This design was run with a modified .lib file in place of the original IHP SG13G2 PDK's. Gate delays, capacitances and power were changed (see the excerpt below), so these are not the results of the original IHP SG13G2. The PDK's .lef, .gds and wire RC files are unchanged.

==> config.mk <==
export PLATFORM = ihp-sg13g2
export DESIGN_NAME = q2_sequencer
export DESIGN_NICKNAME = d
export VERILOG_FILES = /design/src/rtl/q2_sequencer.sv
export SDC_FILE = /design/constraint.sdc
export NUM_CORES = 1
export LEC_CHECK = 0
export BUFFER_PORTS_ARGS = -buffer_cell sg13g2_buf_2
export CAP_MARGIN = 0
export CORE_AREA = 25 25 88 91
export DETAILED_ROUTE_END_ITERATION = 10
export DIE_AREA = 0 0 113 116
export LIB_FILES = /design/modified/sg13g2_stdcell_typ_1p20V_25C.lib
export PLACE_DENSITY_LB_ADDON = 0.08
export SYNTH_ARGS = -nofsm -noshare
export SYNTH_HDL_FRONTEND = slang
export SYNTH_SLANG_ARGS = --single-unit
==> constraint.sdc <==
create_clock -name clk -period 1.2 [get_ports clk]
set_clock_uncertainty 0.2 [all_clocks]
set_input_delay 0.06 -clock clk [delete_from_list [all_inputs] [get_ports clk]]
set_output_delay 0.06 -clock clk [all_outputs]
set_load 0.02 [all_outputs]
==> src/rtl/q2_sequencer.sv <==
// Q2 CPU major-state sequencer: generates s0-s3 and the write strobe ws,
// and gates instruction starts with the front-panel run/step controls.
module q2_sequencer #(
  parameter int ALU_BITS = 8
) (
  input  logic clk,
  input  logic rst_n,
  input  logic run,
  input  logic step,
  input  logic deref,
  input  logic o0,
  input  logic o1,
  input  logic o2,
  output logic s0,
  output logic s1,
  output logic s2,
  output logic s3,
  output logic ws,
  output logic busy,
  output logic instr_done
);

  localparam int CW = $clog2(ALU_BITS);
  localparam logic [CW-1:0] CNT_LAST = CW'(ALU_BITS - 1);
  localparam logic [CW-1:0] CNT_ZERO = CW'(0);
  localparam logic [CW-1:0] CNT_ONE  = CW'(1);

  localparam logic [2:0] ST_FETCH = 3'd0;
  localparam logic [2:0] ST_DEREF = 3'd1;
  localparam logic [2:0] ST_LOAD  = 3'd2;
  localparam logic [2:0] ST_EXEC  = 3'd3;
  localparam logic [2:0] ST_ALU   = 3'd4;

  logic [2:0]    st_r, nxt_st_s;
  logic [CW-1:0] cnt_r, nxt_cnt_s;
  logic          ws_r, nxt_ws_s;
  logic          busy_r, nxt_busy_s;
  logic          done_r, nxt_done_s;
  logic [3:0]    s_r, nxt_s_s;
  logic          step_r, step_q;
  logic          step_rise_s;
  logic          unused_opcode_s;

  // o0/o1 are decoded downstream; the sequencer only branches on o2/deref
  assign unused_opcode_s = o0 ^ o1;

  // Major-state code {s3,s2,s1,s0}; non-final ALU bits show the low counter bits
  function automatic logic [3:0] enc_state(input logic [2:0] st, input logic [CW-1:0] cnt);
    logic [1:0] lo;
    lo = 2'(cnt);
    case (st)
      ST_FETCH: enc_state = 4'b0000;
      ST_DEREF: enc_state = 4'b0001;
      ST_LOAD:  enc_state = 4'b0010;
      ST_EXEC:  enc_state = 4'b0011;
      ST_ALU: begin
        if (cnt == CNT_LAST) begin
          enc_state = 4'b1100;
        end else begin
          enc_state = {2'b01, lo};
        end
      end
      default:  enc_state = 4'b0000;
    endcase
  endfunction

  // Step is resampled once, so motion starts one edge after step is first seen
  assign step_rise_s = step_r & ~step_q;

  // Next-state logic: read phase -> write phase, write phase -> next major state
  always_comb begin
    nxt_st_s   = st_r;
    nxt_cnt_s  = cnt_r;
    nxt_ws_s   = ws_r;
    nxt_busy_s = busy_r;
    if (!ws_r) begin
      // busy=0 in FETCH read phase means parked; only run or a step edge releases it
      if ((st_r == ST_FETCH) && !busy_r) begin
        if (run || step_rise_s) begin
          nxt_ws_s   = 1'b1;
          nxt_busy_s = 1'b1;
        end else begin
          nxt_ws_s   = 1'b0;
        end
      end else begin
        nxt_ws_s = 1'b1;
      end
    end else begin
      nxt_ws_s = 1'b0;
      case (st_r)
        ST_FETCH: begin
          if (deref) begin
            nxt_st_s = ST_DEREF;
          end else if (!o2) begin
            nxt_st_s = ST_LOAD;
          end else begin
            nxt_st_s = ST_EXEC;
          end
        end
        ST_DEREF: begin
          if (!o2) begin
            nxt_st_s = ST_LOAD;
          end else begin
            nxt_st_s = ST_EXEC;
          end
        end
        ST_LOAD: begin
          nxt_st_s  = ST_ALU;
          nxt_cnt_s = CNT_ZERO;
        end
        ST_ALU: begin
          if (cnt_r == CNT_LAST) begin
            nxt_st_s   = ST_FETCH;
            nxt_cnt_s  = CNT_ZERO;
            nxt_busy_s = run;
          end else begin
            nxt_cnt_s  = cnt_r + CNT_ONE;
          end
        end
        ST_EXEC: begin
          nxt_st_s   = ST_FETCH;
          nxt_busy_s = run;
        end
        default: begin
          nxt_st_s   = ST_FETCH;
          nxt_cnt_s  = CNT_ZERO;
          nxt_busy_s = 1'b0;
        end
      endcase
    end
    nxt_s_s    = enc_state(nxt_st_s, nxt_cnt_s);
    nxt_done_s = nxt_ws_s && ((nxt_st_s == ST_EXEC) ||
                              ((nxt_st_s == ST_ALU) && (nxt_cnt_s == CNT_LAST)));
  end

  // State, phase, step history and the registered output copies
  always_ff @(posedge clk or negedge rst_n) begin
    if (!rst_n) begin
      st_r   <= ST_FETCH;
      cnt_r  <= CNT_ZERO;
      ws_r   <= 1'b0;
      busy_r <= 1'b0;
      done_r <= 1'b0;
      s_r    <= 4'b0000;
      step_r <= 1'b0;
      step_q <= 1'b0;
    end else begin
      st_r   <= nxt_st_s;
      cnt_r  <= nxt_cnt_s;
      ws_r   <= nxt_ws_s;
      busy_r <= nxt_busy_s;
      done_r <= nxt_done_s;
      s_r    <= nxt_s_s;
      step_r <= step;
      step_q <= step_r;
    end
  end

  assign s0         = s_r[0];
  assign s1         = s_r[1];
  assign s2         = s_r[2];
  assign s3         = s_r[3];
  assign ws         = ws_r;
  assign busy       = busy_r;
  assign instr_done = done_r;

endmodule

==> ihp-sg13g2_excerpts/config.mk <==
# From ihp-sg13g2/config.mk (excerpt)
# A value set with ?= is a default, which the design's own settings replace.
export DONT_USE_CELLS += \
sg13g2_lgcp_1 \
sg13g2_sighold \
sg13g2_slgcp_1 \
sg13g2_dfrbp_2
export IO_PLACER_V ?= Metal2
export IO_PLACER_H ?= Metal3
export CORE_MARGIN ?= 17.5
export PLACE_DENSITY ?= 0.65
export MIN_ROUTING_LAYER    ?= Metal2
export MAX_ROUTING_LAYER    ?= Metal5
==> ihp-sg13g2_excerpts/tech.lef <==
# From ihp-sg13g2/lef/sg13g2_tech.lef (excerpt)
LAYER Metal2
  TYPE ROUTING ;
  DIRECTION VERTICAL ;
  PITCH 0.48 ;
  WIDTH 0.20 ;
END Metal2
LAYER Metal3
  TYPE ROUTING ;
  DIRECTION HORIZONTAL ;
  PITCH 0.42 ;
  WIDTH 0.20 ;
END Metal3
LAYER Metal4
  TYPE ROUTING ;
  DIRECTION VERTICAL ;
  PITCH 0.48 ;
  WIDTH 0.20 ;
END Metal4
LAYER Metal5
  TYPE ROUTING ;
  DIRECTION HORIZONTAL ;
  PITCH 0.42 ;
  WIDTH 0.20 ;
END Metal5
# From ihp-sg13g2/lef/sg13g2_stdcell.lef (excerpt)
SITE CoreSite
  CLASS CORE ;
  SIZE 0.48 BY 3.78 ;
END CoreSite
==> ihp-sg13g2_excerpts/setRC.tcl <==
# From ihp-sg13g2/setRC.tcl (excerpt)
# kohm/um and pF/um, for estimates until the routed wires are extracted.
set_layer_rc -layer Metal2 -resistance 2.53519E-03 -capacitance 1.69121E-04
set_layer_rc -layer Metal3 -resistance 1.54329E-03 -capacitance 1.82832E-04
set_layer_rc -layer Metal4 -resistance 6.31424E-04 -capacitance 1.66454E-04
set_layer_rc -layer Metal5 -resistance 6.84051E-04 -capacitance 8.57431E-05
set_wire_rc -signal -resistance 2.07259E-03 -capacitance 1.73072E-04
set_wire_rc -clock -resistance 2.48603E-03 -capacitance 1.44812E-04
==> ihp-sg13g2_excerpts/modified/cells.lib <==
/* Modified .lib (not the original IHP SG13G2 values) */
/* Excerpt of the modified library that the flow read. Cells: for some kinds of gate, the type with
   the most instances after synthesis (run 1). It also covers part of the worst setup path after
   layout (run 1). Delay tables are given for some arcs of that path, cut to the rows and columns
   near its slews and loads. Of an arc's conditions, only those that set its delay on the path are
   kept. Further tables are examples, with their first few index points only. Other cells,
   attributes and tables are omitted. */
/* /design/modified/sg13g2_stdcell_typ_1p20V_25C.lib (modified) */
library (sg13g2_stdcell_typ_1p20V_25C) {
  delay_model : table_lookup;
  capacitive_load_unit (1,pf);
  leakage_power_unit : "1pW";
  time_unit : "1ns";
  voltage_unit : "1V";
  nom_voltage : 1.2;
  power_lut_template (POWER_7x7ds1) {
    variable_1 : input_transition_time;
    variable_2 : total_output_net_capacitance;
  }
  lu_table_template (TIMING_DELAY_7x7ds1) {
    variable_1 : input_net_transition;
    variable_2 : total_output_net_capacitance;
  }
  power_lut_template (passive_POWER_7x1ds1) {
    variable_1 : input_transition_time;
  }
  cell (sg13g2_a21oi_1) {
    area : 9.072;
    cell_leakage_power : 93.8711;
    pin (Y) {
      direction : "output";
      function : "!((A1*A2)+B1)";
      max_capacitance : 0.3;
      timing () {
        related_pin : "B1";
        timing_sense : negative_unate;
        timing_type : combinational;
        when : "(A1 * !A2)";
        cell_rise (TIMING_DELAY_7x7ds1) {
          index_1 ("0.0186, 0.0966");
          index_2 ("0.001, 0.0234, 0.039");
          values ( \
            "0.0402691, 0.161873, 0.244299", \
            "0.0650415, 0.193938, 0.27659" \
          );
        }
      }
      internal_power () {
        related_pin : "B1";
        rise_power (POWER_7x7ds1) {
          index_1 ("0.0186, 0.0966, 0.174");
          index_2 ("0.001, 0.0234");
          values ( \
            "0.00293236, 0.00351742", \
            "0.00285463, 0.00319201", \
            "0.00305599, 0.00309192" \
          );
        }
      }
    }
    pin (A1) {
      direction : "input";
      capacitance : 0.00213988;
    }
    pin (A2) {
      direction : "input";
      capacitance : 0.00216514;
    }
    pin (B1) {
      direction : "input";
      capacitance : 0.00204359;
    }
  }
  cell (sg13g2_and2_1) {
    area : 9.072;
    cell_leakage_power : 99.0792;
    pin (X) {
      direction : "output";
      function : "(A*B)";
      max_capacitance : 0.3;
      timing () {
        related_pin : "A";
        timing_sense : positive_unate;
        timing_type : combinational;
        cell_rise (TIMING_DELAY_7x7ds1) {
          index_1 ("0.0186, 0.0966, 0.174");
          index_2 ("0.001, 0.0234, 0.039");
          values ( \
            "0.0808829, 0.1648, 0.218118", \
            "0.120154, 0.205259, 0.258484", \
            "0.145925, 0.232038, 0.285539" \
          );
        }
      }
    }
    pin (A) {
      direction : "input";
      capacitance : 0.00233916;
    }
    pin (B) {
      direction : "input";
      capacitance : 0.00233323;
    }
  }
  cell (sg13g2_buf_1) {
    area : 7.2576;
    pin (X) {
      direction : "output";
      function : "A";
      max_capacitance : 0.3;
      timing () {
        related_pin : "A";
        timing_sense : positive_unate;
        timing_type : combinational;
        cell_rise (TIMING_DELAY_7x7ds1) {
          index_1 ("0.0966, 0.174");
          index_2 ("0.001, 0.0234, 0.039");
          values ( \
            "0.115334, 0.207427, 0.268096", \
            "0.144265, 0.237383, 0.297937" \
          );
        }
      }
    }
    pin (A) {
      direction : "input";
      capacitance : 0.00165227;
    }
  }
  cell (sg13g2_buf_8) {
    area : 23.5872;
    cell_leakage_power : 720.398;
    pin (X) {
      direction : "output";
      function : "A";
      max_capacitance : 2.4;
      internal_power () {
        related_pin : "A";
        rise_power (POWER_7x7ds1) {
          index_1 ("0.0186, 0.0966, 0.174");
          index_2 ("0.001, 0.1872");
          values ( \
            "0.0479778, 0.053465", \
            "0.0470327, 0.0508296", \
            "0.0476233, 0.0500349" \
          );
        }
      }
    }
    pin (A) {
      direction : "input";
      capacitance : 0.00625302;
    }
  }
  cell (sg13g2_dfrbpq_1) {
    area : 48.9888;
    cell_leakage_power : 760.669;
    pin (Q) {
      direction : "output";
      function : "IQ";
      max_capacitance : 0.3;
    }
    pin (CLK) {
      direction : "input";
      capacitance : 0.00252041;
      internal_power () {
        rise_power (passive_POWER_7x1ds1) {
          index_1 ("0.0186, 0.0966, 0.174");
          values ( \
            "0.00839557, 0.00810198, 0.00812204" \
          );
        }
      }
    }
    pin (D) {
      direction : "input";
      capacitance : 0.00129185;
    }
    pin (RESET_B) {
      direction : "input";
      capacitance : 0.00462886;
    }
    ff (IQ,IQN) {
      clear : "RESET_B'";
      clocked_on : "CLK";
      next_state : "D";
    }
  }
  cell (sg13g2_dfrbpq_2) {
    area : 50.8032;
    pin (Q) {
      direction : "output";
      function : "IQ";
      max_capacitance : 0.6;
      timing () {
        related_pin : "CLK";
        timing_sense : non_unate;
        timing_type : rising_edge;
        cell_rise (TIMING_DELAY_7x7ds1) {
          index_1 ("0.0186, 0.0966");
          index_2 ("0.001, 0.0468");
          values ( \
            "0.27634, 0.394754", \
            "0.338296, 0.456695" \
          );
        }
      }
    }
    pin (CLK) {
      direction : "input";
      capacitance : 0.00252894;
    }
    pin (D) {
      direction : "input";
      capacitance : 0.00129518;
    }
    pin (RESET_B) {
      direction : "input";
      capacitance : 0.00466896;
    }
    ff (IQ,IQN) {
      clear : "RESET_B'";
      clocked_on : "CLK";
      next_state : "D";
    }
  }
  cell (sg13g2_inv_1) {
    area : 5.4432;
    cell_leakage_power : 45.3623;
    pin (Y) {
      direction : "output";
      function : "!(A)";
      max_capacitance : 0.3;
      timing () {
        related_pin : "A";
        timing_sense : negative_unate;
        timing_type : combinational;
        cell_rise (TIMING_DELAY_7x7ds1) {
          index_1 ("0.0186, 0.0966, 0.174");
          index_2 ("0.001, 0.0234, 0.039");
          values ( \
            "0.0238551, 0.0984804, 0.148639", \
            "0.0462067, 0.14776, 0.199917", \
            "0.0573728, 0.186795, 0.245035" \
          );
        }
      }
    }
    pin (A) {
      direction : "input";
      capacitance : 0.00223661;
    }
  }
  cell (sg13g2_nand2_1) {
    area : 7.2576;
    cell_leakage_power : 80.4331;
    pin (Y) {
      direction : "output";
      function : "!(A*B)";
      max_capacitance : 0.3;
    }
    pin (A) {
      direction : "input";
      capacitance : 0.00297251;
    }
    pin (B) {
      direction : "input";
      capacitance : 0.00306746;
    }
  }
  cell (sg13g2_nand2b_1) {
    area : 9.072;
    pin (Y) {
      direction : "output";
      function : "!(!A_N*B)";
      max_capacitance : 0.3;
      timing () {
        related_pin : "B";
        timing_sense : negative_unate;
        timing_type : combinational;
        cell_fall (TIMING_DELAY_7x7ds1) {
          index_1 ("0.0186, 0.0966");
          index_2 ("0.001, 0.0234");
          values ( \
            "0.0427766, 0.149732", \
            "0.0691211, 0.189802" \
          );
        }
      }
    }
    pin (A_N) {
      direction : "input";
      capacitance : 0.00230945;
    }
    pin (B) {
      direction : "input";
      capacitance : 0.00311613;
    }
  }
  cell (sg13g2_nor2_1) {
    area : 7.2576;
    cell_leakage_power : 59.7049;
    pin (Y) {
      direction : "output";
      function : "!(A+B)";
      max_capacitance : 0.3;
      timing () {
        related_pin : "A";
        timing_sense : negative_unate;
        timing_type : combinational;
        cell_rise (TIMING_DELAY_7x7ds1) {
          index_1 ("0.0186, 0.0966");
          index_2 ("0.001, 0.0234");
          values ( \
            "0.0536933, 0.221334", \
            "0.0839816, 0.261171" \
          );
        }
      }
    }
    pin (A) {
      direction : "input";
      capacitance : 0.0026758;
    }
    pin (B) {
      direction : "input";
      capacitance : 0.00256877;
    }
  }
  cell (sg13g2_o21ai_1) {
    area : 9.072;
    cell_leakage_power : 159.566;
    pin (Y) {
      direction : "output";
      function : "!((A1+A2)*B1)";
      max_capacitance : 0.3;
      timing () {
        related_pin : "A2";
        timing_sense : negative_unate;
        timing_type : combinational;
        cell_rise (TIMING_DELAY_7x7ds1) {
          index_1 ("0.0186, 0.0966");
          index_2 ("0.001, 0.0234");
          values ( \
            "0.0918196, 0.339691", \
            "0.137999, 0.395627" \
          );
        }
      }
    }
    pin (A1) {
      direction : "input";
      capacitance : 0.00279839;
    }
    pin (A2) {
      direction : "input";
      capacitance : 0.0027727;
    }
    pin (B1) {
      direction : "input";
      capacitance : 0.00266399;
    }
  }
  cell (sg13g2_or2_1) {
    area : 9.072;
    cell_leakage_power : 133.278;
    pin (X) {
      direction : "output";
      function : "(A+B)";
      max_capacitance : 0.3;
      timing () {
        related_pin : "A";
        timing_sense : positive_unate;
        timing_type : combinational;
        cell_rise (TIMING_DELAY_7x7ds1) {
          index_1 ("0.0186, 0.0966");
          index_2 ("0.001, 0.0234");
          values ( \
            "0.0501664, 0.108883", \
            "0.0832421, 0.142425" \
          );
        }
      }
    }
    pin (A) {
      direction : "input";
      capacitance : 0.00251812;
    }
    pin (B) {
      direction : "input";
      capacitance : 0.00234306;
    }
  }
  cell (sg13g2_xor2_1) {
    area : 14.5152;
    cell_leakage_power : 275.377;
    pin (X) {
      direction : "output";
      function : "(A^B)";
      max_capacitance : 0.3;
      timing () {
        related_pin : "A";
        timing_sense : non_unate;
        timing_type : combinational;
        cell_rise (TIMING_DELAY_7x7ds1) {
          index_1 ("0.0186, 0.0966, 0.174");
          index_2 ("0.001, 0.0234, 0.039");
          values ( \
            "0.0534408, 0.173507, 0.25574", \
            "0.079479, 0.203628, 0.286129", \
            "0.0954135, 0.228983, 0.312175" \
          );
        }
      }
    }
    pin (A) {
      direction : "input";
      capacitance : 0.00442386;
    }
    pin (B) {
      direction : "input";
      capacitance : 0.00395442;
    }
  }
}
# results with the modified .lib
[Word level (Yosys, flattened, before mapping)]
Cells that the tools add are included.
Word-level totals
  register bits after elaboration: 15
  word-level logic and storage cells: 53
  output and inout port bits: 7
Operators by class
  add/sub/neg operators: 1
  eq/ne operators: 12
  muxes and demuxes: 18
  bitwise logic cells: 2
  reduce and logical (&&, ||, !) cells: 12
Operators with widths (number)
  $pmux 4 s4: 1
  $eq 3x2->1 const B: 4
  $eq 3x3->1 const B: 4
  $mux 3: 4
  $pmux 3 s4: 1
  $mux 1: 8
  $eq 3x1->1 const B: 2
  $pmux 3 s2: 1
  $reduce_or 3->1: 2
  $mux 4: 1
  $reduce_and 4->1: 1
  $reduce_bool 2->1: 2
  $add 3x1->3 const B: 1
  $logic_and 1x1->1: 3
  $logic_not 3->1: 1
  $ne 3x3->1 const B: 1
  $pmux 1 s3: 1
  $logic_or 1x1->1: 2
  $mux 2: 1
  $ne 2x2->1 const B: 1
  $and 1x1->1: 1
  $logic_not 1->1: 1
  $not 1->1: 1

[Logic depth before layout (Yosys ltp)]
Gate-level depths: netlist (run 1).
  depth in word-level cells: 8
  gate-level depth with buffers: 5
  mapped depth without buffers: 4

[Least setup slack after synthesis (run 1)]
OpenSTA, ideal clock, no wires.
  kind: reg2reg
  from: register ws_r, in the netlist ws
  to: register s_r[1]
  data arrival time: 1.004 ns
  library setup time: 0.203 ns
  buffers on the path: 1
  clock period less this slack: 1.407 ns
  stages on the path, launching flop included: 6
  required time: 0.797 ns
  slack: -0.207 ns
  path through: dfrbpq_1 -> buf_2 -> nand2b_1 -> o21ai_1 -> a221oi_1 -> a21oi_1
Between the ends
  word-level cells in the longest chain between the ends: 4
RTL lines
  start, declared: line 36  | logic ws_r, nxt_ws_s;
  start signal, assigned: line 150  | ws_r <= nxt_ws_s;
  $mux 3: line 76  | if (!ws_r) begin
  $eq 3x3->1: line 57  | if (cnt == CNT_LAST) begin
  $mux 4: line 57
  $pmux 4 s4 *: line 51  | case (st)
  via nxt_s_s[1]: line 39  | logic [3:0] s_r, nxt_s_s;
  end signal, assigned: line 153  | s_r <= nxt_s_s;
  end, declared: line 39
The timed path passes the listed nets; every way through them passes the cells marked *.
A chain may end at the register's enable or synchronous reset.

[Final worst setup path (run 1)]
Same ends and word-level chain as after synthesis.

[Use of the excerpt's cells after synthesis (run 1)]
Instances and area
  dfrbpq_1: number 15, area 734.8 um2
  a21oi_1: number 10, area 90.7 um2
  nand2_1: number 9, area 65.3 um2
  o21ai_1: number 7, area 63.5 um2
  nor2_1: number 7, area 50.8 um2
  inv_1: number 7, area 38.1 um2
  nand2b_1: number 6, area 54.4 um2
  buf_8: number 4, area 94.3 um2
  and2_1: number 3, area 27.2 um2
  or2_1: number 2, area 18.1 um2
  xor2_1: number 1, area 14.5 um2
  types not in the excerpt (11): number 22, area 243.1 um2
  total: number 93, area 1495.0 um2

[Slew, load and delay along the final worst setup path (run 1)]
With extracted wires. A load is pins plus wire; the timer also models wire resistance, so a delay can differ from the table's value at that load.
Launch
  kind: reg2reg
  launch clock arrival: 0.2509 ns
Arc by arc
  dfrbpq_2: pins CLK to Q, edge in and out rise to rise, wire delay to the input 0.0000 ns, input transition 0.0612 ns, fanout 8, output load 0.0273 pF, cell delay 0.3778 ns
  buf_1: pins A to X, edge in and out rise to rise, wire delay to the input 0.0005 ns, input transition 0.1099 ns, fanout 1, output load 0.0048 pF, cell delay 0.1358 ns
  nand2b_1: pins B to Y, edge in and out rise to fall, wire delay to the input 0.0000 ns, input transition 0.0446 ns, fanout 1, output load 0.0038 pF, cell delay 0.0657 ns
  o21ai_1: pins A2 to Y, edge in and out fall to rise, wire delay to the input 0.0000 ns, input transition 0.0435 ns, fanout 2, output load 0.0086 pF, cell delay 0.1917 ns
  a221oi_1: pins B1 to Y, edge in and out rise to fall, wire delay to the input 0.0001 ns, input transition 0.1861 ns, fanout 1, output load 0.0025 pF, cell delay 0.0980 ns
  a21oi_1: pins B1 to Y, edge in and out fall to rise, wire delay to the input 0.0000 ns, input transition 0.0768 ns, fanout 1, output load 0.0040 pF, cell delay 0.0757 ns
At the end point
  data arrival time: 1.1962 ns
  required time: 1.0518 ns
  slack: -0.1444 ns

# results with the modified .lib
==> results of run 1 <==
## sequential cells by signal (all words and copies together) (netlist names)
register	count
instr_done	1
cnt_r	3
step_r	1
st_r	3
ws	1
step_q	1
s_r	4
busy	1
## through the flow
stage	total power, mW	util (%)	worst slack [ns]	setup TNS (ns)	cell area, µm²
finish	1.99	50.5	-0.144	-1.06	2020
CTS	1.92	48.7	-0.139	-1.02	1950
global placement	1.58	43.8	-0.198	-1.67	1750
global route	2.15	50.5	-0.232	-2.07	2020
detailed placement	1.57	43.8	-0.160	-1.43	1750
floorplan	1.36	-	-0.117	-0.322	1530
## synth_stat cells, drive strengths merged
cell type,count
a21oi,10
nor2,7
or4,1
inv,7
a21o,5
or2,3
nor2b,3
and3,1
nor4,1
o21ai,7
nand2,9
buf,6
a221oi,2
xor2,1
nand2b,6
a22oi,1
and2,3
dfrbpq,15
nand3,2
nor3,3
## area by class of cell
class | count | area, µm²
clock buffer | 6 | 59.9
fill | 230 | 1990
inverter | 7 | 41.7
multi-input combinational | 65 | 686
sequential | 15 | 744
timing repair buffer | 55 | 492
## routing by layer
metal | wire [µm] | share of wire, %
Metal3 | 1320 | 46
Metal4 | 73 | 2.6
Metal5 | 0 | 0
Metal2 | 1440 | 51
## worst max-delay path, cell delays in order, from the launching register on
cell and delay, ns:
sg13g2_dfrbpq_2 0.38, sg13g2_buf_1 0.14, sg13g2_nand2b_1 0.07, sg13g2_o21ai_1 0.19, sg13g2_a221oi_1 0.10, sg13g2_a21oi_1 0.08
## path summary, 6_finish.rpt
| kind | start | end | slack, ns | depth (start not counted) |
|---|---|---|---|---|
| max reg2reg | ws$_DFF_PN0_ | s_r[1]$_DFF_PN0_ | -0.14 | 5 |
| min | deref | st_r[1]$_DFF_PN0_ | 0.11 | 4 |
| max | ws$_DFF_PN0_ | s_r[1]$_DFF_PN0_ | -0.14 | 5 |
| min reg2reg | step_r$_DFF_PN0_ | step_q$_DFF_PN0_ | 0.17 | 0 |
| max in group asynchronous | rst_n | s_r[2]$_DFF_PN0_ | 0.10 | 3 |
| min in group asynchronous | rst_n | step_r$_DFF_PN0_ | 0.42 | 2 |
## where the power goes
group / switching, mW / internal [mW] / total [mW]
sequential: 0.0764 / 0.690 / 0.767
clock: 0.105 / 0.145 / 0.250
combinational: 0.433 / 0.542 / 0.975
total: 0.615 / 1.38 / 1.99
## kinds of logic after synthesis
kind of cell / synth area share [%]
DFF: 49.2
and+or+nand+nor: 22.6
xor gates and xnor gates: 0.971
AOI/OAI and AO/OA: 17.2
buffers and inverters: 10.1
## repair_timing
item	4_1_cts	5_1_grt
setup buffers	4	4
pin swaps	4	2
gates cloned	0	0
endpoints found under the hold margin	9	0
hold buffers	4	0
resized for setup	15	10
endpoints found under the setup margin	13	17
## cells in the final DEF, fill, tap and decap left out
cell type,count
sg13g2_buf_1,28
sg13g2_buf_2,27
sg13g2_dfrbpq_1,10
sg13g2_nand2_1,8
sg13g2_o21ai_1,7
sg13g2_nand2b_1,6
sg13g2_a21oi_1,6
sg13g2_nor2_2,5
sg13g2_inv_1,5
sg13g2_a21o_1,5
sg13g2_dfrbpq_2,5
sg13g2_a21oi_2,4
sg13g2_dlygate4sd3_1,4
sg13g2_nor2b_1,3
sg13g2_and2_1,3
sg13g2_nor3_2,3
sg13g2_inv_2,2
sg13g2_or2_1,2
sg13g2_nor2_1,2
sg13g2_a221oi_1,2
sg13g2_nand3_1,2
sg13g2_nor4_2,1
sg13g2_and3_2,1
sg13g2_or2_2,1
sg13g2_nand2_2,1
sg13g2_or4_1,1
sg13g2_a22oi_1,1
sg13g2_xor2_1,1
sg13g2_buf_4,1
sg13g2_buf_8,1
==> run summary, run 1 <==
==================================================================================================
Startpoint type of the worst setup path                                                  flip-flop
HPWL after detailed placement                                                              2210 µm
Y dimension of the die                                                                      116 µm
First-pass DRT Iterations                                                                        4
Antenna violations before repair                                                                 0
Required arrival time at the worst endpoint                                                1.05 ns
Tightest Hold Check Type                                                                    in2reg
Final cycle utilization of the critical path                                                  112%
Number of placement rows                                                                        17
Number of buffers inserted by port buffering                                                    12
Initial detailed-routing violation count                                                        28
Area leader, netlist                                                                  sg13g2_dfrbpq_1
Number of warnings printed during yosys synthesis                                                1
Worst setup slack after layout                                                           -0.144 ns
Worst Setup Path Type                                                                      reg2reg
IR drop worst, VDD                                                                         8.82 mV
Worst skew pair latency                                                                    0.26 ns
Number of distinct library cells after synthesis                                                22
Inserted Clock Buffers                                                                           5
Total power density per cell area                                                       985 nW/µm²
Final Non-Filler Cells                                                                         148
# placed instances                                                                             131
Netlist area before placement                                                             1500 µm²
Biggest area contributors in the synthesized netlist                                  sg13g2_dfrbpq_1, sg13g2_buf_8, sg13g2_a21oi_1
Routed len/inst                                                                            19.1 µm
Number of flip-flops and latches in the synthesized netlist                                     15
Post-route DRC                                                                                   0
Number of routed nets with antenna violations                                                    0
I/O pin count                                                                                   15
Area overhead of the layout relative to synthesis                                            35.3%
Max Root-Sink Buffers                                                                            2
Net count of the mapped netlist                                                                101
Worst path arrival time                                                                    1.20 ns
GR Layer Usage Metal3                                                                        5.54%
Final Net Count                                                                                157
Cell count after synthesis                                                                      93
Mean Syn Cell Area                                                                        16.1 µm²
Routed wire length                                                                         2830 µm
Pins over their slew limit                                                                       0
RSZ-0062 raised after global routing                                                           yes
Post-DR vias/cell                                                                             5.47
Horizontal extent of the die                                                                113 µm
Clock tree from TritonCTS                                                                     done
Endpoint class of the critical path                                                      flip-flop
Violations in the final reports                                                       negative setup slack
Clock transition time at the flip-flop clock pins of the worst setup and hold paths        0.07 ns
Well-Tap Cells                                                                                   0
H-tree level count                                                                               2
Fraction of layout instances using a drive strength above 1                                  35.1%
Number of maximum-capacitance violations                                                         0
Largest driver fanout on the critical path                                                       8
Share of the synthesized area in the top cell type                                           49.2%
Clock sink count                                                                                15
Relative slew slack                                                                          92.1%
Initial Utilization                                                                          37.3%
Status                                                                                complete, but fails checks
Number of max-fanout violations in the final report                                              0
Total grt overflow                                                                               0
Area inside the core boundary                                                             4010 µm²
Tot GR Track Use                                                                             3.30%
Min Tclk post-route                                                                        1.34 ns
Via count of the first global-routing pass                                                     853
Final Hold Vio Count                                                                             0
Diodes inserted                                                                                  0
Count of endpoints failing setup in the final report                                            12
Pin count of the biggest net entering global routing                                             9
Total number of vias                                                                           810
Metal2 Use GR                                                                                7.88%
Sequential-to-total area share from yosys stat                                               49.2%
Leakage component of the power                                                              179 nW
Global-route wire length before repair                                                     4630 µm
Timing-limited maximum frequency                                                           744 MHz
Final weighted congestion in routability-driven placement                                    0.484
Most heavily used metal layer in global routing                                             Metal2
Hold slack final                                                                          0.107 ns
Die ar.                                                                                  13100 µm²
Master cell of the clock root buffer                                                  sg13g2_buf_2
Metal4 demand-to-capacity share in global routing                                               0%
Worst Max-Slew Pin Slew                                                                   0.197 ns
==================================================================================================
Power figures use the tool's default switching activity.
==> inputs of run 2 (changes only) <==
--- a/config.mk
+++ b/config.mk
@@ -5,6 +5,7 @@
 export SDC_FILE = /design/constraint.sdc
 export NUM_CORES = 1
 export LEC_CHECK = 0
+export ABC_AREA = 1
 export BUFFER_PORTS_ARGS = -buffer_cell sg13g2_buf_2
 export CAP_MARGIN = 0
 export CORE_AREA = 25 25 88 91
# results with the modified .lib
==> run summary, run 2 <==
==================================================================================================
Startpoint type of the worst setup path                                                  flip-flop
Biggest area contributors in the synthesized netlist                                  sg13g2_dfrbpq_1, sg13g2_a21oi_1, sg13g2_inv_1
Largest driver fanout on the critical path                                                       4   -4
Worst path arrival time                                                                    1.38 ns   +0.18 ns
Largest regs                                                                          s_r x4, cnt_r x3, st_r x3
Number of maximum-capacitance violations                                                         0   unchanged
Inserted Clock Buffers                                                                           5   unchanged
Sequential-to-total area share from yosys stat                                               50.9%   +1.8 points
Final Hold Vio Count                                                                             1   +1
Global-route wire length before repair                                                     4540 µm   -2.0%
Final weighted congestion in routability-driven placement                                    0.478   -1.3%
Timing-limited maximum frequency                                                           657 MHz   -12%
Number of warnings printed during yosys synthesis                                                1   unchanged
Mean Syn Cell Area                                                                        14.4 µm²   -10%
R2R Setup Slk                                                                             -0.32 ns   -0.18 ns
Top_reg_cell synth                                                                    sg13g2_dfrbpq_1
Routed wire length                                                                         2890 µm   +1.9%
HPWL after detailed placement                                                              2150 µm   -2.3%
Clock transition time at the flip-flop clock pins of the worst setup and hold paths        0.07 ns   about the same
Initial Utilization                                                                          36.0%   -1.3 points
Die ar.                                                                                  13100 µm²   unchanged
Commonest non-fill, non-tap cells in the layout                                       sg13g2_buf_1, sg13g2_inv_1, sg13g2_buf_2
Total of hold buffers inserted after clock tree synthesis                                        3   -1
Well-Tap Cells                                                                                   0   unchanged
Worst skew pair latency                                                                    0.25 ns   about the same
Fraction of layout instances using a drive strength above 1                                  39.0%   +3.8 points
Final Non-Filler Cells                                                                         154   +4.1%
Relative slew slack                                                                          93.1%   +0.95 points
IR drop worst, VDD                                                                         12.6 mV   +43%
Clock sink count                                                                                15   unchanged
I/O pin count                                                                                   15   unchanged
Count of endpoints failing setup in the final report                                            12   unchanged
Required arrival time at the worst endpoint                                                1.06 ns   about the same
Number of distinct library cells after synthesis                                                19   -14%
Area overhead of the layout relative to synthesis                                            43.0%
Final cycle utilization of the critical path                                                  127%   +15 points
Worst Max-Slew Pin Slew                                                                   0.173 ns   -0.0239 ns
Violations in the final reports                                                       negative hold slack, negative setup slack
Worst reg-to-reg path cell count                                                                 8   +3
Worst setup slack after layout                                                           -0.323 ns   -0.179 ns
Tightest Hold Check Type                                                                    in2reg
Max Root-Sink Buffers                                                                            2   unchanged
Endpoint class of the critical path                                                      flip-flop
Net count of the mapped netlist                                                                108   +6.9%
Total power density per cell area                                                      1080 nW/µm²   +9.8%
Post-DR vias/cell                                                                             4.99   -8.8%
Number of routed nets with antenna violations                                                    0   unchanged
Netlist area before placement                                                             1440 µm²   -3.5%
Number of flip-flops and latches in the synthesized netlist                                     15   unchanged
Final Net Count                                                                                161   +2.5%
Aggregate negative setup slack                                                            -2.34 ns   -1.28 ns
Largest Register                                                                               s_r
Via count of the first global-routing pass                                                     784   -8.1%
Total number of vias                                                                           769   -5.1%
Total grt overflow                                                                               0   unchanged
Number of max-fanout violations in the final report                                              0   unchanged
Area inside the core boundary                                                             4010 µm²   unchanged
Tot GR Track Use                                                                             3.23%   -0.078 points
Horizontal extent of the die                                                                113 µm   unchanged
Initial detailed-routing violation count                                                        26   -7.1%
Min Tclk post-route                                                                        1.52 ns   +0.179 ns
RSZ-0062 raised after global routing                                                           yes
Status                                                                                complete, but fails checks
Area leader, netlist                                                                  sg13g2_dfrbpq_1
End of the worst hold path                                                            st_r[0]$_DFF_PN0_
Pin count of the biggest net entering global routing                                             8   -1
Master cell of the clock root buffer                                                  sg13g2_buf_2
Share of the synthesized area in the top cell type                                           50.9%   +1.8 points
Worst Setup Path Type                                                                      reg2reg
Startpoint of the lowest-slack register-to-register path                              st_r[0]$_DFF_PN0_
Number of placement rows                                                                        17   unchanged
Number of buffers inserted by port buffering                                                    12   unchanged
# placed instances                                                                             138   +5.3%
Max FFs per register                                                                             4   unchanged
Commonest non-fill, non-tap cell in the layout                                        sg13g2_buf_1
Antenna violations before repair                                                                 0   unchanged
Clock tree from TritonCTS                                                                     done
H-tree level count                                                                               2   unchanged
Reg2Reg Capture Point                                                                 instr_done$_DFF_PN0_
Post-route DRC                                                                                   0   unchanged
Hold slack final                                                                        -0.0520 ns   -0.159 ns
Cell count after synthesis                                                                     100   +7.5%
Commonest cells post-synth                                                            sg13g2_a21oi_1, sg13g2_inv_1, sg13g2_dfrbpq_1, sg13g2_nand2_1, sg13g2_nor2_1
Routed len/inst                                                                            18.8 µm   -2.0%
Y dimension of the die                                                                      116 µm   unchanged
First-pass DRT Iterations                                                                        4   unchanged
Leakage component of the power                                                              174 nW   -2.9%
Cell count of the worst hold path                                                                4   unchanged
Diodes inserted                                                                                  0   unchanged
Hold Path Origin                                                                                o2
Pins over their slew limit                                                                       0   unchanged
==================================================================================================
run 2: cell types whose count changed after synthesis, moves of 5 or more:
cell	delta
sg13g2_o21ai_1	-7
sg13g2_a21oi_1	+12
sg13g2_a21o_1	-5
sg13g2_inv_1	+15
sg13g2_nand2b_1	-6
run 2: cell families (layout without fill, tap and decap cells):
| family | after synthesis | count (layout) | synth area share (%) |
|---|---|---|---|
| flip-flops | 15 | 15 | 50.9 |
| buffers and inverters | 26 | 80 | 11.7 |
| AND/OR/NAND/NOR | 33 | 33 | 20.0 |
| AO/OA/AOI/OAI | 26 | 26 | 17.4 |
run 2: through the flow:
step / setup WS (ns) / utilization (%) / power (mW) / area [µm²]
after floorplan: -0.162 / - / 1.29 / 1470
after global placement: -0.297 / 43.3 / 1.62 / 1740
after detailed placement: -0.303 / 43.3 / 1.63 / 1740
after CTS: -0.298 / 48.9 / 2.06 / 1960
after global routing: -0.404 / 51.4 / 2.40 / 2060
final: -0.323 / 51.4 / 2.23 / 2060
run 2: cell type report:
class	count	area, µm²
inverter	24	147
clock buffer	8	74.4
sequential	15	746
multi-input combinational	59	613
fill	236	1950
timing repair buffer	48	483
run 2: worst max-delay path, stage by stage, from the launching register on:
cell	delay [ns]
sg13g2_dfrbpq_2	0.37
sg13g2_buf_8	0.14
sg13g2_nor2b_1	0.10
sg13g2_a21oi_2	0.07
sg13g2_a21oi_2	0.10
sg13g2_nand2_2	0.08
sg13g2_nor2_2	0.12
sg13g2_nand2_2	0.10
sg13g2_a21oi_2	0.05
run 2: what timing repair did:
item                                    4_1_cts  5_1_grt
gates resized for setup                      14       18
endpoints found under the hold margin         9        1
pin swaps                                     8        8
endpoints found under the setup margin       13       15
setup buffers                                 5        0
run 2: worst max-delay path by stage:
stage	startpoint	to	slack, ns	cells after the start
CTS	st_r[0]$_DFF_PN0_	instr_done$_DFF_PN0_	-0.30	8
finish	st_r[0]$_DFF_PN0_	instr_done$_DFF_PN0_	-0.32	8
global placement	st_r[2]$_DFF_PN0_	instr_done$_DFF_PN0_	-0.30	8
floorplan	st_r[1]$_DFF_PN0_	instr_done$_DFF_PN0_	-0.16	10
global route	st_r[0]$_DFF_PN0_	instr_done$_DFF_PN0_	-0.40	8
detailed placement	st_r[2]$_DFF_PN0_	instr_done$_DFF_PN0_	-0.30	9
run 2: metal layers:
layer / global-route usage (%) / wire [µm]
Metal5: 0 / 0
Metal3: 4.98 / 1220
Metal4: 0 / 97
Metal2: 8.23 / 1570
run 2: power by group:
group,total (mW),switching [mW],internal [mW]
Combinational,1.19,0.548,0.645
Clock,0.278,0.109,0.169
Sequential,0.761,0.0701,0.691
Total,2.23,0.727,1.50
==> inputs of run 3 (changes only) <==
--- a/config.mk
+++ b/config.mk
@@ -9,6 +9,7 @@
 export BUFFER_PORTS_ARGS = -buffer_cell sg13g2_buf_2
 export CAP_MARGIN = 0
 export CORE_AREA = 25 25 88 91
+export CTS_BUF_LIST = sg13g2_buf_4 sg13g2_buf_8 sg13g2_buf_16
 export DETAILED_ROUTE_END_ITERATION = 10
 export DIE_AREA = 0 0 113 116
 export LIB_FILES = /design/modified/sg13g2_stdcell_typ_1p20V_25C.lib
# results with the modified .lib
==> run summary, run 3 (synthesis results as in run 2) <==
==================================================================================================
Status                                                                                complete, but fails checks
Violations in the final reports                                                       negative hold slack, negative setup slack
Reg2Reg Capture Point                                                                 instr_done$_DFF_PN0_
Clock sink count                                                                                15   unchanged
HPWL after detailed placement                                                              2150 µm   unchanged
Metal2 Use GR                                                                                8.68%   +0.46 points
Timing-limited maximum frequency                                                           658 MHz   +0.17%
Clock tree from TritonCTS                                                                     done
IR drop worst, VDD                                                                         20.1 mV   +59%
Total power density per cell area                                                      1100 nW/µm²   +1.4%
Well-Tap Cells                                                                                   0   unchanged
Fillcell total                                                                                 235   -0.42%
Count of buffering cells on the critical path with inverters included                            1   unchanged
Total number of vias                                                                           771   +0.26%
Leakage component of the power                                                              173 nW   -0.68%
Worst slack, placed                                                                      -0.303 ns   unchanged
Largest regs                                                                          s_r x4, cnt_r x3, st_r x3
Post-route DRC                                                                                   0   unchanged
Post-DR vias/cell                                                                             4.97   -0.39%
# placed instances                                                                             138   unchanged
Sequential Area                                                                            746 µm²   unchanged
Top Family by Delay on Critical Path                                                  simple AND/OR/NAND/NOR gates
R2R Setup Slk                                                                             -0.32 ns   about the same
Relative slew slack                                                                          93.2%   +0.10 points
Final Hold Vio Count                                                                             1   unchanged
Startpoint of the lowest-slack register-to-register path                              st_r[0]$_DFF_PN0_
Pin count of the biggest net entering global routing                                             8   unchanged
Routed len/inst                                                                            19.0 µm   +1.2%
Number of max-fanout violations in the final report                                              0   unchanged
Commonest non-fill, non-tap cell in the layout                                        sg13g2_buf_1
Final Net Count                                                                                162   +0.62%
Endpoint class of the critical path                                                      flip-flop
Largest Register                                                                               s_r
Tot GR Track Use                                                                             3.26%   +0.039 points
Overall Power                                                                              2.27 mW   +1.8%
Most heavily used metal layer in global routing                                             Metal2
Aggregate negative setup slack                                                            -2.17 ns   +0.168 ns
Master cell of the clock root buffer                                                  sg13g2_buf_4
H-tree level count                                                                               2   unchanged
Final weighted congestion in routability-driven placement                                    0.478   unchanged
Hold slack final                                                                        -0.0355 ns   +0.0166 ns
Horizontal extent of the die                                                                113 µm   unchanged
Setup crit start                                                                      st_r[0]$_DFF_PN0_
Worst skew pair latency                                                                    0.25 ns   about the same
Hold Path Origin                                                                                o2
Number of buffers inserted by port buffering                                                    12   unchanged
Final Non-Filler Cells                                                                         155   +0.65%
Global-route wire length before repair                                                     4620 µm   +1.7%
Total of hold buffers inserted after clock tree synthesis                                        3   unchanged
Clock transition time at the flip-flop clock pins of the worst setup and hold paths        0.05 ns   -0.02 ns
Y dimension of the die                                                                      116 µm   unchanged
Footprint of the multi-input gates                                                         617 µm²   +0.59%
Worst reg-to-reg path cell count                                                                 8   unchanged
First-pass DRT Iterations                                                                        4   unchanged
Slowest cell on crit path                                                             sg13g2_dfrbpq_2
Pins over their slew limit                                                                       0   unchanged
Initial detailed-routing violation count                                                        18   -31%
Count of endpoints failing setup in the final report                                            13   +1
RSZ-0062 raised after global routing                                                           yes
Number of routed nets with antenna violations                                                    0   unchanged
Worst Setup Path Type                                                                      reg2reg
Startpoint type of the worst setup path                                                  flip-flop
Critical Path Stages                                                                             8   unchanged
Area overhead of the layout relative to synthesis                                            43.5%
Max FFs per register                                                                             4   unchanged
Area inside the core boundary                                                             4010 µm²   unchanged
Cell chain of the critical path                                                       buf_8, nor2b_1, a21oi_2, a21oi_2, nand2_2, nor2_2, nand2_2, a21oi_2
Worst Max-Slew Pin Slew                                                                   0.171 ns   -0.00253 ns
Min Tclk post-route                                                                        1.52 ns   -0.00251 ns
Tightest Hold Check Type                                                                    in2reg
Metal4 demand-to-capacity share in global routing                                               0%   unchanged
I/O pin count                                                                                   15   unchanged
Number of placement rows                                                                        17   unchanged
Max Root-Sink Buffers                                                                            2   unchanged
Via count of the first global-routing pass                                                     797   +1.7%
Required arrival time at the worst endpoint                                                1.06 ns   about the same
Commonest non-fill, non-tap cells in the layout                                       sg13g2_buf_1, sg13g2_inv_1, sg13g2_buf_2
Number of maximum-capacitance violations                                                         0   unchanged
Delay of the slowest critical-path stage                                                   0.36 ns   about the same
Largest driver fanout on the critical path                                                       4   unchanged
Final cycle utilization of the critical path                                                  127%   -0.21 points
Die ar.                                                                                  13100 µm²   unchanged
Inserted Clock Buffers                                                                           5   unchanged
Routed wire length                                                                         2940 µm   +1.8%
Diodes inserted                                                                                  0   unchanged
Worst path arrival time                                                                    1.38 ns   about the same
Worst setup slack after layout                                                           -0.321 ns   +0.00251 ns
Share of the core filled with cells in the final layout                                      51.6%   +0.18 points
Total grt overflow                                                                               0   unchanged
GR Layer Usage Metal3                                                                        4.76%   -0.22 points
Initial Utilization                                                                          36.0%   unchanged
Top cell by count, worst path                                                         sg13g2_a21oi_2
Termination of the worst setup path                                                   instr_done$_DFF_PN0_
Antenna violations before repair                                                                 0   unchanged
Fraction of layout instances using a drive strength above 1                                  40.0%   +1.0 points
==================================================================================================
-- run 3: what timing repair did --
action | in CTS | in global routing
pin swaps | 7 | 6
endpoints found under the setup margin | 13 | 14
endpoints found under the hold margin | 9 | 1
gates resized for setup | 16 | 16
gates cloned | 0 | 0
setup buffers | 5 | 1
-- run 3: per-stage QoR --
| stage | cell area, µm² | hold slack, ns |
|---|---|---|
| global placement | 1740 | -0.000469 |
| global route | 2070 | -0.0143 |
| CTS | 1980 | -0.0639 |
| finish | 2070 | -0.0355 |
| floorplan | 1470 | -0.0868 |
| detailed placement | 1740 | -0.000751 |
-- run 3: per-layer routing --
layer   wire, µm  vias up
Metal2      1700      326
Metal4        56        0
Metal5         0        -
Metal3      1180       10
Metal1         -      435
-- run 3: worst register-to-register path, stage by stage (launching register included) --
cell and delay (ns):
sg13g2_dfrbpq_2 0.36, sg13g2_buf_8 0.14, sg13g2_nor2b_1 0.11, sg13g2_a21oi_2 0.07, sg13g2_a21oi_2 0.10, sg13g2_nand2_2 0.07
sg13g2_nor2_2 0.12, sg13g2_nand2_2 0.10, sg13g2_a21oi_2 0.06
-- run 3: area by class of cell --
type	count	area share [%]
inverter	24	7.10
clock buffer	6	4.21
clock inverter	2	0.526
timing repair buffer	49	22.3
multi-input combinational	59	29.8
sequential	15	36.0
-- run 3: how the worst min path moves through the flow --
stage                        endpoint  slack [ns]  cells after the start
global placement     step_r$_DFF_PN0_     -0.0005                      1
detailed placement   step_r$_DFF_PN0_     -0.0008                      1
finish              st_r[0]$_DFF_PN0_       -0.04                      4
global route        st_r[0]$_DFF_PN0_       -0.01                      4
CTS                 st_r[0]$_DFF_PN0_       -0.06                      4
floorplan            step_r$_DFF_PN0_       -0.09                      0
-- run 3: power breakdown --
| group | internal (mW) | switching, mW |
|---|---|---|
| Clock | 0.241 | 0.117 |
| Combinational | 0.599 | 0.552 |
| Sequential | 0.694 | 0.0686 |
